--- config.mk ---
export PLATFORM = asap7
export DESIGN_NAME = fifo_sync_flags_flat
export DESIGN_NICKNAME = d
export VERILOG_FILES = /design/src/rtl/fifo_pkg.sv /design/src/rtl/fifo_sync_flags_if.sv /design/src/rtl/fifo_mem.sv /design/src/rtl/fifo_sync_flags.sv /design/src/flat_wrapper.sv
export SDC_FILE = /design/constraint.sdc
export NUM_CORES = 1
export LEC_CHECK = 0
export BUFFER_PORTS_ARGS = -buffer_cell BUFx4_ASAP7_75t_R
export CAP_MARGIN = 25
export CORE_MARGIN = 3
export CORE_UTILIZATION = 45
export CORNER = TC
export CTS_BUF_LIST = BUFx8_ASAP7_75t_R
export CTS_CLUSTER_DIAMETER = 8
export DETAILED_ROUTE_END_ITERATION = 10
export HOLD_SLACK_MARGIN = 3.0
export PLACE_DENSITY = 0.6
export SLEW_MARGIN = 5
export SYNTH_ARGS = -nofsm -noshare
export SYNTH_HDL_FRONTEND = slang
export SYNTH_HIERARCHICAL = 1
export SYNTH_MINIMUM_KEEP_SIZE = 0
export SYNTH_SLANG_ARGS = --single-unit
export TNS_END_PERCENT = 30
--- constraint.sdc ---
# times in ps, capacitances in fF
create_clock -name clk -period 530 [get_ports clk]
set_clock_uncertainty 10 [all_clocks]
set_input_delay 26.5 -clock clk [delete_from_list [all_inputs] [get_ports clk]]
set_output_delay 26.5 -clock clk [all_outputs]
set_load 10 [all_outputs]
--- src/rtl/fifo_pkg.sv ---
`default_nettype none
// ---------------------------------------------------------------------------
// Module : fifo_pkg
// Desc   : Shared FIFO state encoding and pointer-wrap helper.
// Rev    : 1.0  initial release
// ---------------------------------------------------------------------------
package fifo_pkg;

    typedef enum logic [1:0] {
        FIFO_EMPTY   = 2'd0,
        FIFO_PARTIAL = 2'd1,
        FIFO_FULL    = 2'd2
    } fifo_state_t;

    // Wraps at depth-1 so non-power-of-two depths use every slot exactly once.
    function automatic int unsigned ptr_inc(input int unsigned ptr, input int unsigned depth);
        return (ptr >= depth - 1) ? 32'd0 : ptr + 32'd1;
    endfunction

endpackage
`default_nettype wire

--- src/rtl/fifo_sync_flags_if.sv ---
`default_nettype none
// ---------------------------------------------------------------------------
// Module : fifo_sync_flags_if
// Desc   : Producer/consumer handshake and status bundle for fifo_sync_flags.
// Rev    : 1.0  initial release
// ---------------------------------------------------------------------------
interface fifo_sync_flags_if #(
    parameter int DW    = 8,
    parameter int DEPTH = 16
);
    localparam int CW = $clog2(DEPTH + 1);

    logic          clear;
    logic          wr_en;
    logic [DW-1:0] din;
    logic          rd_en;
    logic [DW-1:0] dout;
    logic          dout_valid;
    logic          full;
    logic          empty;
    logic          almost_full;
    logic          almost_empty;
    logic [CW-1:0] count;
    logic          overflow;
    logic          underflow;

    modport master (
        output clear, wr_en, din, rd_en,
        input  dout, dout_valid, full, empty, almost_full, almost_empty,
               count, overflow, underflow
    );

    modport slave (
        input  clear, wr_en, din, rd_en,
        output dout, dout_valid, full, empty, almost_full, almost_empty,
               count, overflow, underflow
    );

endinterface
`default_nettype wire

--- src/rtl/fifo_mem.sv ---
`default_nettype none
// ---------------------------------------------------------------------------
// Module : fifo_mem
// Desc   : DEPTH x DW register array, synchronous write, registered read.
// Rev    : 1.0  initial release
// ---------------------------------------------------------------------------
module fifo_mem #(
    parameter int DW    = 8,
    parameter int DEPTH = 16,
    parameter int AW    = 4
) (
    input  wire logic          clk,
    input  wire logic          rst,
    input  wire logic          we,
    input  wire logic [AW-1:0] waddr,
    input  wire logic [DW-1:0] wdata,
    input  wire logic          re,
    input  wire logic [AW-1:0] raddr,
    output      logic [DW-1:0] rdata
);

    logic [DW-1:0] r_mem [DEPTH];
    logic [DW-1:0] r_rdata;

    // Storage carries no reset so it maps onto plain flops or RAM.
    always_ff @(posedge clk) begin
        if (we) begin
            r_mem[waddr] <= wdata;
        end
    end

    always_ff @(posedge clk or posedge rst) begin
        if (rst) begin
            r_rdata <= '0;
        end else if (re) begin
            r_rdata <= r_mem[raddr];
        end
    end

    assign rdata = r_rdata;

endmodule
`default_nettype wire

--- src/rtl/fifo_sync_flags.sv ---
`default_nettype none
// ---------------------------------------------------------------------------
// Module : fifo_sync_flags
// Desc   : Single-clock FIFO with EMPTY/PARTIAL/FULL FSM, count, threshold
//          flags, synchronous flush and overflow/underflow pulses.
// Rev    : 1.0  initial release
// ---------------------------------------------------------------------------
module fifo_sync_flags
    import fifo_pkg::*;
#(
    parameter int DW        = 8,
    parameter int DEPTH     = 16,
    parameter int AFULL_TH  = DEPTH - 2,
    parameter int AEMPTY_TH = 2
) (
    input wire logic          clk,
    input wire logic          rst,
    fifo_sync_flags_if.slave  bus
);

    localparam int CW = $clog2(DEPTH + 1);
    localparam int AW = (DEPTH > 1) ? $clog2(DEPTH) : 1;

    localparam logic [CW-1:0] c_depth  = CW'(DEPTH);
    localparam logic [CW-1:0] c_afull  = CW'(AFULL_TH);
    localparam logic [CW-1:0] c_aempty = CW'(AEMPTY_TH);

    fifo_state_t   r_state;
    fifo_state_t   w_state_next;
    logic [AW-1:0] r_wrp;
    logic [AW-1:0] r_rdp;
    logic [AW-1:0] w_wrp_inc;
    logic [AW-1:0] w_rdp_inc;
    logic [CW-1:0] r_count;
    logic [CW-1:0] w_count_next;
    logic          w_wr_acc;
    logic          w_rd_acc;
    logic          w_full;
    logic          w_empty;
    logic          r_dout_valid;
    logic          r_overflow;
    logic          r_underflow;
    logic [DW-1:0] w_rdata;

    // Acceptance looks only at registered state; clear masks both requests.
    assign w_wr_acc = bus.wr_en && !w_full  && !bus.clear;
    assign w_rd_acc = bus.rd_en && !w_empty && !bus.clear;

    assign w_wrp_inc = AW'(ptr_inc(32'(r_wrp), DEPTH));
    assign w_rdp_inc = AW'(ptr_inc(32'(r_rdp), DEPTH));

    always_comb begin
        w_count_next = r_count;
        if (w_wr_acc && !w_rd_acc) begin
            w_count_next = r_count + CW'(1);
        end else if (w_rd_acc && !w_wr_acc) begin
            w_count_next = r_count - CW'(1);
        end
    end

    always_ff @(posedge clk or posedge rst) begin
        if (rst) begin
            r_wrp        <= '0;
            r_rdp        <= '0;
            r_count      <= '0;
            r_dout_valid <= 1'b0;
            r_overflow   <= 1'b0;
            r_underflow  <= 1'b0;
        end else if (bus.clear) begin
            r_wrp        <= '0;
            r_rdp        <= '0;
            r_count      <= '0;
            r_dout_valid <= 1'b0;
            r_overflow   <= 1'b0;
            r_underflow  <= 1'b0;
        end else begin
            if (w_wr_acc) r_wrp <= w_wrp_inc;
            if (w_rd_acc) r_rdp <= w_rdp_inc;
            r_count      <= w_count_next;
            r_dout_valid <= w_rd_acc;
            r_overflow   <= bus.wr_en && w_full;
            r_underflow  <= bus.rd_en && w_empty;
        end
    end

    // FSM: state register
    always_ff @(posedge clk or posedge rst) begin
        if (rst) begin
            r_state <= FIFO_EMPTY;
        end else if (bus.clear) begin
            r_state <= FIFO_EMPTY;
        end else begin
            r_state <= w_state_next;
        end
    end

    // FSM: next-state logic
    always_comb begin
        w_state_next = r_state;
        case (r_state)
            FIFO_EMPTY: begin
                if (w_wr_acc) w_state_next = FIFO_PARTIAL;
            end
            FIFO_PARTIAL: begin
                if (w_count_next == c_depth) begin
                    w_state_next = FIFO_FULL;
                end else if (w_count_next == '0) begin
                    w_state_next = FIFO_EMPTY;
                end
            end
            FIFO_FULL: begin
                if (w_rd_acc) w_state_next = FIFO_PARTIAL;
            end
            default: w_state_next = FIFO_EMPTY;
        endcase
    end

    // FSM: output decode
    always_comb begin
        w_full  = 1'b0;
        w_empty = 1'b0;
        case (r_state)
            FIFO_EMPTY: w_empty = 1'b1;
            FIFO_FULL:  w_full  = 1'b1;
            default: begin
                w_full  = 1'b0;
                w_empty = 1'b0;
            end
        endcase
    end

    fifo_mem #(
        .DW    (DW),
        .DEPTH (DEPTH),
        .AW    (AW)
    ) u_mem (
        .clk   (clk),
        .rst   (rst),
        .we    (w_wr_acc),
        .waddr (r_wrp),
        .wdata (bus.din),
        .re    (w_rd_acc),
        .raddr (r_rdp),
        .rdata (w_rdata)
    );

    assign bus.dout         = w_rdata;
    assign bus.dout_valid   = r_dout_valid;
    assign bus.full         = w_full;
    assign bus.empty        = w_empty;
    assign bus.almost_full  = (r_count >= c_afull);
    assign bus.almost_empty = (r_count <= c_aempty);
    assign bus.count        = r_count;
    assign bus.overflow     = r_overflow;
    assign bus.underflow    = r_underflow;

endmodule
`default_nettype wire

--- src/flat_wrapper.sv ---
// flat-port wrapper written by rule: the top's interface ports become plain ports
module fifo_sync_flags_flat import fifo_pkg::*;
#(
    parameter int DW        = 8,
    parameter int DEPTH     = 16,
    parameter int AFULL_TH  = DEPTH - 2,
    parameter int AEMPTY_TH = 2
)
  (clk, rst, bus_clear, bus_wr_en, bus_din, bus_rd_en, bus_dout, bus_dout_valid, bus_full, bus_empty, bus_almost_full, bus_almost_empty, bus_count, bus_overflow, bus_underflow);
  fifo_sync_flags_if #(.DW(DW), .DEPTH(DEPTH)) bus_i ();
  input wire logic clk;
  input wire logic rst;
  input wire logic [$bits(bus_i.clear)-1:0] bus_clear;
  input wire logic [$bits(bus_i.wr_en)-1:0] bus_wr_en;
  input wire logic [$bits(bus_i.din)-1:0] bus_din;
  input wire logic [$bits(bus_i.rd_en)-1:0] bus_rd_en;
  output wire logic [$bits(bus_i.dout)-1:0] bus_dout;
  output wire logic [$bits(bus_i.dout_valid)-1:0] bus_dout_valid;
  output wire logic [$bits(bus_i.full)-1:0] bus_full;
  output wire logic [$bits(bus_i.empty)-1:0] bus_empty;
  output wire logic [$bits(bus_i.almost_full)-1:0] bus_almost_full;
  output wire logic [$bits(bus_i.almost_empty)-1:0] bus_almost_empty;
  output wire logic [$bits(bus_i.count)-1:0] bus_count;
  output wire logic [$bits(bus_i.overflow)-1:0] bus_overflow;
  output wire logic [$bits(bus_i.underflow)-1:0] bus_underflow;
  assign bus_i.clear = bus_clear;
  assign bus_i.wr_en = bus_wr_en;
  assign bus_i.din = bus_din;
  assign bus_i.rd_en = bus_rd_en;
  assign bus_dout = bus_i.dout;
  assign bus_dout_valid = bus_i.dout_valid;
  assign bus_full = bus_i.full;
  assign bus_empty = bus_i.empty;
  assign bus_almost_full = bus_i.almost_full;
  assign bus_almost_empty = bus_i.almost_empty;
  assign bus_count = bus_i.count;
  assign bus_overflow = bus_i.overflow;
  assign bus_underflow = bus_i.underflow;
  fifo_sync_flags #(.DW(DW), .DEPTH(DEPTH), .AFULL_TH(AFULL_TH), .AEMPTY_TH(AEMPTY_TH)) u_core (.clk(clk), .rst(rst), .bus(bus_i));
endmodule
# ---- Yosys cells after proc, flatten, opt, wreduce, memory -nomap -nowiden
# Memories as Yosys holds them, arrays and structs flattened. A register that Yosys moved wholly into a read port is not among the register bits.
# Cells that the tools add are included.
dict set report op_classes {
  n_lt_le_gt_ge 4
  addsub 4
  n_reduce_logical 18
  n_eq_ne 6
  muxes 22
}
# op n
set ops {}
lappend ops {{4-bit 2-to-1 mux} 6}
lappend ops {{5-bit 2-to-1 mux} 3}
lappend ops {{2-bit 2-to-1 mux} 5}
lappend ops {{4-bit by 1-bit adder with 4-bit output, second input constant} 2}
lappend ops {{4-bit >= comparator, second input constant} 2}
lappend ops {{1-bit logical AND} 8}
lappend ops {{1-bit 2-to-1 mux} 7}
lappend ops {{3-bit by 2-bit inequality test with 1-bit output, second input constant} 2}
lappend ops {{2-bit case mux with 3 select lines} 1}
lappend ops {{5-bit by 1-bit adder with 5-bit output, second input constant} 1}
lappend ops {{5-bit == test, second input constant} 1}
lappend ops {{5-bit by 4-bit >= comparator with 1-bit output, second input constant} 1}
lappend ops {{5-bit by 2-bit less-or-equal comparator with 1-bit output, second input constant} 1}
lappend ops {{1-bit zero test} 5}
lappend ops {{5-bit zero test} 1}
lappend ops {{5-bit by 1-bit subtractor with 5-bit output, second input constant} 1}
lappend ops {{4-bit by 2-bit inequality test with 1-bit output, second input constant} 1}
lappend ops {{2-bit nonzero test} 2}
lappend ops {{3-bit AND reduction} 1}
lappend ops {{2-bit by 1-bit == test with 1-bit output, second input constant} 1}
lappend ops {{2-bit == test, second input constant} 1}
lappend ops {{2-bit zero test} 1}
dict set report totals {
  mem_bits_rw 128
  word_cells 62
  in_bits 13
  memories 1
  register_bits 18
  out_inout_bits 20
}
# memory words word_bits rd rd_clocked_by_memory_dff wr line
set mem_list {}
lappend mem_list {u_core.u_mem.r_mem 16 8 1 1 1 fifo_mem.sv:22} ;# logic [DW-1:0] r_mem [DEPTH];

# ---- Depth between registers and ports, before layout
# Gate-level depths: netlist of the first run.
dict set report depth {
  depth_word 14
  mapped_depth 10
  mapped_depth_nobuf 8
}

# ---- Cells and area by module
# Netlist of the first run, hierarchy kept.
# module seq_area_each_um2 area_per_inst_um2 instances cells_per_inst
set by_module_without_submodules {}
lappend by_module_without_submodules {fifo_mem 40.357 91.912 1 704}
lappend by_module_without_submodules {fifo_sync_flags 6.823 15.994 1 114}

# ---- Least setup slack after synthesis of the first run
# No wires, ideal clock.
dict set report synth_timing {
  path_type {register to register}
  from {reg u_core.r_state[1]}
  to {mem u_core.u_mem.r_mem[8][5]}
  slack_ps 184.5
  required_ps 502.0
  arrival_time_ps 317.5
  period_less_slack_ps 345.5
  setup_ps 18.0
  n_path_buf 2
  path_stages_with_launch 11
  cell_sequence {DFFASRHQNx1 INVx1 AO211x2 INVx3 INVx1 OR3x1 OR3x1 BUFx3 BUFx3 NAND2x1 OA21x2}
}
dict set report synth_via {
  elab_chain_len 7
}
# element line
set synth_rtl {}
lappend synth_rtl {{from (decl)} fifo_sync_flags.sv:28} ;# fifo_state_t r_state;
lappend synth_rtl {{from (signal assigned)} fifo_sync_flags.sv:93} ;# r_state <= w_state_next;
lappend synth_rtl {{2-bit == test} fifo_sync_flags.sv:122} ;# case (r_state)
lappend synth_rtl {{1-bit 2-to-1 mux} fifo_sync_flags.sv:122}
lappend synth_rtl {{1-bit zero test} fifo_sync_flags.sv:46} ;# assign w_wr_acc = bus.wr_en && !w_full && !bus.clear;
lappend synth_rtl {{1-bit logical AND (2 in series)} fifo_sync_flags.sv:46}
lappend synth_rtl {{via u_core.w_wr_acc} fifo_sync_flags.sv:36} ;# logic w_wr_acc;
lappend synth_rtl {{1-bit 2-to-1 mux} fifo_mem.sv:27} ;# if (we) begin
lappend synth_rtl {{1-bit 2-to-1 mux (implied by the code)} fifo_mem.sv:28} ;# r_mem[waddr] <= wdata;
lappend synth_rtl {{to (decl)} fifo_mem.sv:22}
# The timed path passes the listed nets, and every way through them passes these cells.

# ---- Worst setup path in the final report of the first run
dict set report layout_timing {
  from {reg u_core.r_state[1]}
  to {mem u_core.u_mem.r_mem[0][5]}
}
# Same word-level chain as after synthesis.

==> reports/metrics.yaml, run 1 <==
drtAntennaViolNets: 0
grt_setup_unrepaired: "no"
leakagePower_nw: 102.9
via_count: 7098
slowest_delay_ps: 80
final.setup.tns_ps: 0
crit_fanout: 16
synth-seq-cells: 154
drtIter0Drc: 182
slew_headroom_pct: 46.29
path_class: "register to register"
dr_wl_m4_um: 207
wirelength_um: 2329
synth-seq-area-share_pct: 43.72
grt_pass1_wl_um: 3553
path_buf_inv: 3
synth_area_sq_um: 107.9
placedCellCount: 928
synth_area_leader_cell: "DFFHQNx1"
clockBufferDepth: 2
min_period_over_period_pct: 74.94
postSynthCellCount: 818
ctsRootBufferMaster: "BUFx8"
grt_max_degree: 77
path_clk_slew_ps: 20
num_rows: 56
dr.pass1.iters: 4
cts_tree: "built"
fin_nets: 864
synth_area_per_cell_sq_um: 0.1319
grt_pass1_vias: 6403
cts_setup_buffers: 0
status: "complete, no violations"
synth_most_common_cell: "NAND2x1"
tightest_slew_ps: 171.9
ctsHtreeMaxLevel: 4
cp_data_required_time_ps: 570
dr_wl_m3_um: 1128
die_w_um: 21.49
cts_resized: 0
start_util_pct: 46.21
pwr_density_cell_mw_per_mm2: 7525
place_hpwl_um: 1632
yosysTopAreaCellShare_pct: 34.59
finalMaxSlewViolations: 0
worstSetupEndpointType: "register"
die_h_um: 21.49
max_freq_ghz: 2.518
hold_class: "input port to register"
grt_usage_pct: 6.052
cpLargestDelayFamily: "simple AND/OR/NAND/NOR gates"
cts_sinks: 154
timing.final.hold_violations: 0
ys_types: 41
numCtsBuffers: 17
post-route-min-period_ps: 397.2
core_area_sq_um: 233.5
drive_gt1_share_pct: 28.82
path_cells: "INVx1 > AO211x2 > INVx3 > INVx1 > OR3x1 > OR3x1 > NAND2x1 > OA21x2"
gr-total-overflow: 0
drc_errors: 0
critPathSlowestCell: "OR3x1"
setup_viol: 0
final_cell_count_no_fill: 976
gp_congestion: 0.5452
wire_per_inst_um: 2.386
n_antenna_cell: 0
io_buffers: 32
ys_async_sr_fraction_pct: 16.88
ys.flop_type: "DFFHQNx1"
clkLatencyLatePin_ps: 66
yosys_warnings: 34
vias_per_cell: 7.273
ir_worst_vdd_mv: 2.221
cp.arrival_ps: 437
cp-start-kind: "register"
synth_commonest_cells: "NAND2x1, DFFHQNx1, AO21x1"
io_pins: 33
detail_route.wirelength.m2_um: 955
cap_violations: 0
die-area_sq_um: 461.6
areaGrowthSynthToFinish_pct: 7.417
yosys-top-cells-area: "DFFHQNx1, NAND2x1, DFFASRHQNx1"
-- sequential cells by signal (all words and copies together), names as in the netlist --
name                   count
u_core/bus.dout_valid      1
u_core/r_state             2
u_core/u_mem/rdata         8
u_core/r_wrp               4
u_core/u_mem/r_mem       128
u_core/bus.overflow        1
u_core/bus.underflow       1
u_core/bus.count           5
u_core/r_rdp               4
-- repair_timing --
action,4_1_cts,5_1_grt
endpoints found under the hold margin,148,0
setup endpoints to repair,0,0
hold buffers,16,0
-- layout by cell type (no fill, tap or decap), drive strengths merged, types with 2 or more instances in the layout --
cell	synthesis	layout
DFFHQN	128	128
OR3	15	15
OR4	14	14
OA211	39	39
AO22	2	2
OR2	2	2
XNOR2	7	7
AND3	18	18
TIEHI	2	26
AOI21	3	3
AND5	3	3
OAI22	2	2
NAND2	141	141
AO33	12	12
AND2	29	29
AO31	2	2
DFFASRHQN	26	26
NOR2	69	69
AND4	6	6
INV	76	88
OAI21	4	4
AO21	91	91
AO211	2	2
BUF	59	68
OA21	62	62
-- where the power goes --
part / switching, mW / leakage, nW / total [mW] / internal (mW)
registers: 0.0287 / 32.0 / 0.415 / 0.387
clock network: 0.139 / 5.88 / 0.272 / 0.133
logic: 0.104 / 65.0 / 0.185 / 0.0814
-- routing by layer --
metal,share of wire [%],GRT usage [%]
M7,0,0
M6,0,0
M5,1.6,1.184
M4,8.9,2.165
M3,48,12.01
M2,41,14.01
-- worst paths after layout --
kind / cells after the start / slack, ps / start / end
worst max-delay path: 8 / 133 / u_core/r_state[1] / u_core/u_mem/r_mem[0][5]
worst min-delay path: 4 / 5 / bus_clear / u_core/bus.count[2]
worst max register to register: 8 / 133 / u_core/r_state[1] / u_core/u_mem/r_mem[0][5]
worst min register to register: 1 / 45 / u_core/u_mem/r_mem[1][6] / u_core/u_mem/r_mem[1][6]
max in group asynchronous: 3 / 466 / rst / u_core/bus.dout_valid
min in group asynchronous: 3 / 9 / rst / u_core/bus.count[0]
-- worst min-delay path, stage by stage --
cell and delay, ps:
BUFx2 13, BUFx4 24, BUFx2 23, AOI21x1 9
-- logic make-up (layout without fill, tap and decap cells) --
kind of cell           after synthesis  count (layout)  synth area share (%)
XOR/XNOR                             7               7                 1.040
other                                2              26               0.08107
flip-flops                         154             154                 43.72
buffers and inverters              135             157                 8.445
AND/OR/NAND/NOR                    298             298                 25.00
AO/OA/AOI/OAI                      222             222                 21.71
-- stage by stage --
stage / utilization (%) / setup WS (ps) / hold WS, ps / instance area (sq um) / power [mW]
after floorplan: - / 184.5 / 12.08 / 109.0 / 0.5753
after global placement: 47.13 / 148.3 / 41.77 / 110.1 / 0.6090
after detailed placement: 47.13 / 142.9 / 40.81 / 110.1 / 0.6093
after CTS: 49.64 / 135.4 / 3.289 / 115.9 / 0.8755
after global routing: 49.64 / 117.9 / 3.651 / 115.9 / 0.8945
final: 49.64 / 132.8 / 5.125 / 115.9 / 0.8723
-- cell type report --
class | instances | area [sq um]
Clock buffer | 19 | 3.324
Clock inverter | 13 | 1.356
Fill cell | 1215 | 117.6
Inverter | 76 | 3.543
Multi-Input combinational cell | 527 | 51.53
Sequential cell | 154 | 47.18
Tap cell | 112 | 3.266
Tie cell | 26 | 1.137
Timing Repair Buffer | 49 | 4.578
(Power assumes the default switching activity.)
==> run 2, diff against run 1 <==
--- a/config.mk
+++ b/config.mk
@@ -5,6 +5,7 @@
 export SDC_FILE = /design/constraint.sdc
 export NUM_CORES = 1
 export LEC_CHECK = 0
+export ABC_AREA = 1
 export BUFFER_PORTS_ARGS = -buffer_cell BUFx4_ASAP7_75t_R
 export CAP_MARGIN = 25
 export CORE_MARGIN = 3
@@ -14,7 +15,7 @@
 export CTS_CLUSTER_DIAMETER = 8
 export DETAILED_ROUTE_END_ITERATION = 10
 export HOLD_SLACK_MARGIN = 3.0
-export PLACE_DENSITY = 0.6
+export PLACE_DENSITY = 0.63
 export SLEW_MARGIN = 5
 export SYNTH_ARGS = -nofsm -noshare
 export SYNTH_HDL_FRONTEND = slang
==> constraint.sdc (replaced) <==
# times in ps, capacitances in fF
create_clock -name clk -period 350 [get_ports clk]
set_clock_uncertainty 10 [all_clocks]
set_input_delay 17.5 -clock clk [delete_from_list [all_inputs] [get_ports clk]]
set_output_delay 17.5 -clock clk [all_outputs]
set_load 10 [all_outputs]
==> reports/metrics.yaml, run 2 <==
status: "complete, no violations"
critPathSlowestCell: "DFFASRHQNx1"
final.setup.tns_ps: 0
areaGrowthSynthToFinish_pct: 5.877
postSynthCellCount: 919
setup_viol: 0
clockBufferDepth: 2
max_freq_ghz: 3.010
grt_usage_pct: 5.476
gp_congestion: 0.5423
r2r_cells: 8
yosys-top-cells-area: "DFFHQNx1, NOR2x1, AO21x1"
hold_class: "input port to async pin"
ctsHtreeMaxLevel: 4
finalMaxSlewViolations: 0
synth_most_common_cell: "NOR2x1"
yosys_warnings: 34
path_cells: "INVx3 > NOR2x2 > NOR2x2 > AND3x2 > AND3x1 > BUFx3 > NOR2x1 > AO21x2"
cp_data_required_time_ps: 398
via_count: 7287
grt_pass1_wl_um: 3538
core_area_sq_um: 260.6
final_util_pct: 49.17
tightest_slew_ps: 161.9
layout_commonest_cell: "NOR2x1"
ir_worst_vdd_mv: 7.222
final_cell_mix: "NOR2x1, DFFHQNx1, AO21x1"
place_hpwl_um: 1556
gr-total-overflow: 0
fin_nets: 987
start_util_pct: 46.45
cp-start-kind: "register"
slowest_delay_ps: 86
wire_per_inst_um: 2.047
synth_commonest_cells: "NOR2x1, DFFHQNx1, AO21x1"
io_buffers: 32
drtAntennaViolNets: 0
whs_ps: 4.986
cpLargestDelayFamily: "simple AND/OR/NAND/NOR gates"
cap_violations: 0
final_area_sq_um: 128.2
path_class: "register to register"
n_antenna_cell: 0
ys.flop_type: "DFFHQNx1"
slew_headroom_pct: 49.41
yosysTopAreaCellShare_pct: 30.83
numCtsBuffers: 17
grt_pass1_vias: 6601
num_rows: 59
ys_async_sr_fraction_pct: 16.88
dr.pass1.iters: 4
cts_sinks: 154
path_buf_inv: 2
reg2reg_slack_ps: 18
ys_types: 35
placed_cell_area_sq_um: 122.6
grt_setup_unrepaired: "no"
cts_tree: "built"
reg2reg_from: "u_core/r_state[0]"
min_period_over_period_pct: 94.91
timing.final.hold_violations: 0
placedCellCount: 1053
drc_errors: 0
synth_area_sq_um: 121.1
leakagePower_nw: 113.2
worstSetupEndpointType: "register"
drtIter0Drc: 140
vias_per_cell: 6.601
post-route-min-period_ps: 332.2
cp.arrival_ps: 380
io_pins: 33
crit_top_cell: "NOR2x2"
final_cell_count_no_fill: 1104
largest_reg_flops: 128
drive_gt1_share_pct: 19.37
clkLatencyLatePin_ps: 63
crit_fanout: 16
synth_area_per_cell_sq_um: 0.1317
die-area_sq_um: 501.8
wirelength_um: 2260
synth-seq-area-share_pct: 38.97
die_w_um: 22.40
cts_resized: 0
path_clk_slew_ps: 18
r2r-end: "u_core/u_mem/r_mem[14][5]"
pwr_density_cell_mw_per_mm2: 11470
synth-seq-cells: 154
synth_area_leader_cell: "DFFHQNx1"
die_h_um: 22.40
top_register: "u_core/u_mem/r_mem"
ctsRootBufferMaster: "BUFx8"
grt_max_degree: 29
==> run 2: cell count changes after synthesis, sizes merged, moves of 24 or more <==
cell	previous run	this run
OAI21	4	51
AO21	91	140
OA21	62	5
AOI21	3	82
NAND2	141	44
AND2	29	5
OA211	39	0
NOR2	69	206
==> run 2: cells by family (layout without fill, tap and decap cells) <==
| family | count (synthesis) | after routing | share of synthesized area [%] |
|---|---|---|---|
| simple gates | 300 | 300 | 22.35 |
| compound gates | 295 | 295 | 25.98 |
| buf+inv | 160 | 203 | 11.54 |
| flops | 154 | 154 | 38.97 |
| xor+xnor | 8 | 8 | 1.084 |
| other cells | 2 | 26 | 0.07226 |
==> run 2: worst max path at each step <==
| stage | slack (ps) | from | cells after the start | to |
|---|---|---|---|---|
| 5_1_grt | 8 | u_core/r_state[0] | 8 | u_core/u_mem/r_mem[14][5] |
| 6_report | 18 | u_core/r_state[0] | 8 | u_core/u_mem/r_mem[14][5] |
| 2_1_floorplan | 17 | u_core/r_state[0] | 8 | u_core/u_mem/r_mem[11][5] |
| 3_5_place_dp | 29 | u_core/r_state[0] | 7 | u_core/u_mem/r_mem[6][5] |
| 4_1_cts | 22 | u_core/r_state[0] | 8 | u_core/u_mem/r_mem[14][5] |
| 3_3_place_gp | 31 | u_core/r_state[0] | 7 | u_core/u_mem/r_mem[14][5] |
==> run 2: metrics by stage <==
stage / power, mW / setup slack (ps)
finish: 1.470 / 17.81
global route: 1.519 / 8.073
CTS: 1.480 / 21.96
detailed placement: 1.101 / 29.09
global placement: 1.100 / 30.95
floorplan: 1.033 / 16.90
==> run 2: repair_timing <==
action | CTS | global route
setup endpoints to repair | 0 | 0
hold endpoints to repair | 165 | 0
hold buffers | 20 | 0
setup buffers | 0 | 0
==> run 2: final cells by class <==
cell class	instances	area, sq um
Timing Repair Buffer	83	8.194
Clock buffer	19	3.324
Clock inverter	12	0.7727
Multi-Input combinational cell	603	59.82
Inverter	89	4.301
Tie cell	26	1.137
Sequential cell	154	47.18
Tap cell	118	3.441
Fill cell	1388	132.5
==> run 2: routing by layer <==
metal / routed length [um] / vias up / global-route usage [%]
M1: - / 3031 / -
M2: 1081 / 3996 / 14.31
M3: 1000 / 227 / 9.754
M4: 150 / 33 / 1.716
M5: 27 / 0 / 0.8883
M6: 0 / 0 / 0
M7: 0 / - / 0
==> run 2: worst register-to-register path: stages (launching register included) <==
cell	delay [ps]
DFFASRHQNx1	86
INVx3	20
NOR2x2	16
NOR2x2	35
AND3x2	45
AND3x1	28
BUFx3	36
NOR2x1	23
AO21x2	27
==> run 2: report_power, final <==
group | total, mW | switching, mW | leakage (nW) | internal [mW]
Sequential | 0.654 | 0.0460 | 31.8 | 0.608
Clock | 0.384 | 0.190 | 5.28 | 0.194
Combinational | 0.431 | 0.258 | 76.1 | 0.173
==> run 3, diff against run 2 <==
--- a/config.mk
+++ b/config.mk
@@ -5,17 +5,16 @@
 export SDC_FILE = /design/constraint.sdc
 export NUM_CORES = 1
 export LEC_CHECK = 0
-export ABC_AREA = 1
 export BUFFER_PORTS_ARGS = -buffer_cell BUFx4_ASAP7_75t_R
 export CAP_MARGIN = 25
 export CORE_MARGIN = 3
-export CORE_UTILIZATION = 45
+export CORE_UTILIZATION = 40
 export CORNER = TC
 export CTS_BUF_LIST = BUFx8_ASAP7_75t_R
 export CTS_CLUSTER_DIAMETER = 8
 export DETAILED_ROUTE_END_ITERATION = 10
-export HOLD_SLACK_MARGIN = 3.0
-export PLACE_DENSITY = 0.63
+export HOLD_SLACK_MARGIN = 5.0
+export PLACE_DENSITY = 0.57
 export SLEW_MARGIN = 5
 export SYNTH_ARGS = -nofsm -noshare
 export SYNTH_HDL_FRONTEND = slang
==> reports/metrics.yaml, run 3 (synthesized netlist as in run 1, its figures left out) <==
dr.pass1.iters: 4
ir_worst_vdd_mv: 4.051
num_rows: 59
reg2reg_slack_ps: 6
hold_class: "input port to register"
slew_headroom_pct: 51.28
grt_pass1_vias: 6662
r2r_cells: 8
placedCellCount: 956
grt-busiest-layer: "M2"
ctsHtreeMaxLevel: 4
r2r-end: "u_core/u_mem/rdata[7]"
vias_per_cell: 7.062
drtAntennaViolNets: 0
die-area_sq_um: 502.8
place_hpwl_um: 1613
gp_congestion: 0.5266
wire_per_inst_um: 2.302
worstSetupEndpointType: "register"
drive_gt1_share_pct: 31.67
wirelength_um: 2343
pwr_density_cell_mw_per_mm2: 11190
post-route-min-period_ps: 344.1
p_total_mw: 1.337
top_register: "u_core/u_mem/r_mem"
clkLatencyLatePin_ps: 65
grt_pass1_wl_um: 3589
path_class: "register to register"
ctsRootBufferMaster: "BUFx8"
io_buffers: 32
cp-start-kind: "register"
min_period_over_period_pct: 98.31
cp.arrival_ps: 379
timing.final.hold_violations: 0
cts_sinks: 154
final_cell_mix: "NAND2x1, DFFHQNx1, AO21x1"
cp_data_required_time_ps: 385
path_clk_slew_ps: 20
grtUsagem4_pct: 1.937
setup_viol: 0
status: "complete, no violations"
die_w_um: 22.42
cap_violations: 0
core_area_sq_um: 260.6
drc_errors: 0
grt_usage_pct: 5.551
n_antenna_cell: 0
tightest_slew_ps: 155.9
final.setup.tns_ps: 0
finalMaxSlewViolations: 0
via_count: 7189
crit_fanout: 16
reg2reg_from: "u_core/r_state[1]"
grt_setup_unrepaired: "no"
areaGrowthSynthToFinish_pct: 10.73
io_pins: 33
drtIter0Drc: 197
layout_commonest_cell: "NAND2x1"
cts_tree: "built"
start_util_pct: 41.40
m3_usage_pct: 11.05
max_freq_ghz: 2.906
numCtsBuffers: 17
grtUsagem2_pct: 12.69
leakagePower_nw: 110.2
largest_reg_flops: 128
fin_nets: 900
final_util_pct: 45.84
cp-endpoint: "u_core/u_mem/rdata[7]"
grt_max_degree: 39
gr-total-overflow: 0
clockBufferDepth: 2
final_cell_count_no_fill: 1018
cts_resized: 0
die_h_um: 22.42
crit_start: "u_core/r_state[1]"
-- run 3: cell count changes in the layout (fill, tap and decap cells not counted), sizes merged, moves of 14 or more --
| cell | before | now |
|---|---|---|
| AND2 | 5 | 29 |
| AOI21 | 82 | 3 |
| OA211 | 0 | 39 |
| NAND2 | 44 | 141 |
| AOI211 | 14 | 0 |
| NOR2 | 206 | 69 |
| OA21 | 5 | 62 |
| AO21 | 140 | 91 |
| OR3 | 1 | 15 |
| OR4 | 0 | 14 |
| OAI21 | 51 | 4 |
-- run 3: layout make-up --
type	instances	area, sq um
tie	26	1.137
multi-input combinational	527	51.53
timing repair buffer	85	8.034
clock inverter	12	1.123
inverter	76	3.543
fill	1301	141.2
clock buffer	20	3.499
tap	118	3.441
sequential	154	47.18
-- run 3: routing by layer --
layer | wire [um] | vias to the layer above | share of wire (%)
M1 | - | 2837 | -
M4 | 181 | 43 | 7.7
M6 | 0 | 0 | 0
M2 | 984 | 3976 | 42
M5 | 40 | 0 | 1.7
M3 | 1138 | 333 | 49
M7 | 0 | - | 0
-- run 3: stage by stage --
| step | worst slack (ps) | cell area, sq um | hold WS [ps] |
|---|---|---|---|
| floorplan | 4.518 | 109.0 | 3.084 |
| global placement | 20.55 | 112.6 | 32.38 |
| detailed placement | 14.60 | 112.6 | 32.73 |
| CTS | 9.002 | 119.1 | 5.063 |
| global route | 1.116 | 119.5 | 5.224 |
| finish | 5.916 | 119.5 | 6.551 |
-- run 3: worst min-delay path by stage --
stage / cells past startpoint / start / endpoint / slack (ps)
4_1_cts: 3 / bus_din[4] / u_core/u_mem/r_mem[15][4] / 5
3_3_place_gp: 2 / bus_clear / u_core/bus.count[2] / 32
2_1_floorplan: 1 / rst / u_core/u_mem/rdata[0] / 3
5_1_grt: 3 / bus_din[5] / u_core/u_mem/r_mem[15][5] / 5
6_report: 3 / bus_din[5] / u_core/u_mem/r_mem[13][5] / 7
3_5_place_dp: 2 / bus_clear / u_core/bus.count[2] / 33
-- run 3: what timing repair did --
item	in CTS	in global routing
hold endpoints to repair	157	1
hold buffers	26	1
setup endpoints to repair	0	1
setup buffers	0	3
-- run 3: report_power, final --
part / internal [mW] / switching, mW / leakage [nW] / total [mW]
Clock: 0.211 / 0.214 / 6.13 / 0.425
Sequential: 0.585 / 0.0424 / 32.0 / 0.628
Combinational: 0.129 / 0.155 / 72.0 / 0.284
-- run 3: worst max-delay path, cell delays in order, from the launching register on --
cell         delay (ps)
DFFASRHQNx1          77
AND2x4               33
OR3x2                48
INVx4                17
BUFx6f               25
NAND2x1              30
AO221x1              42
OAI22x1              15
AO21x1               19
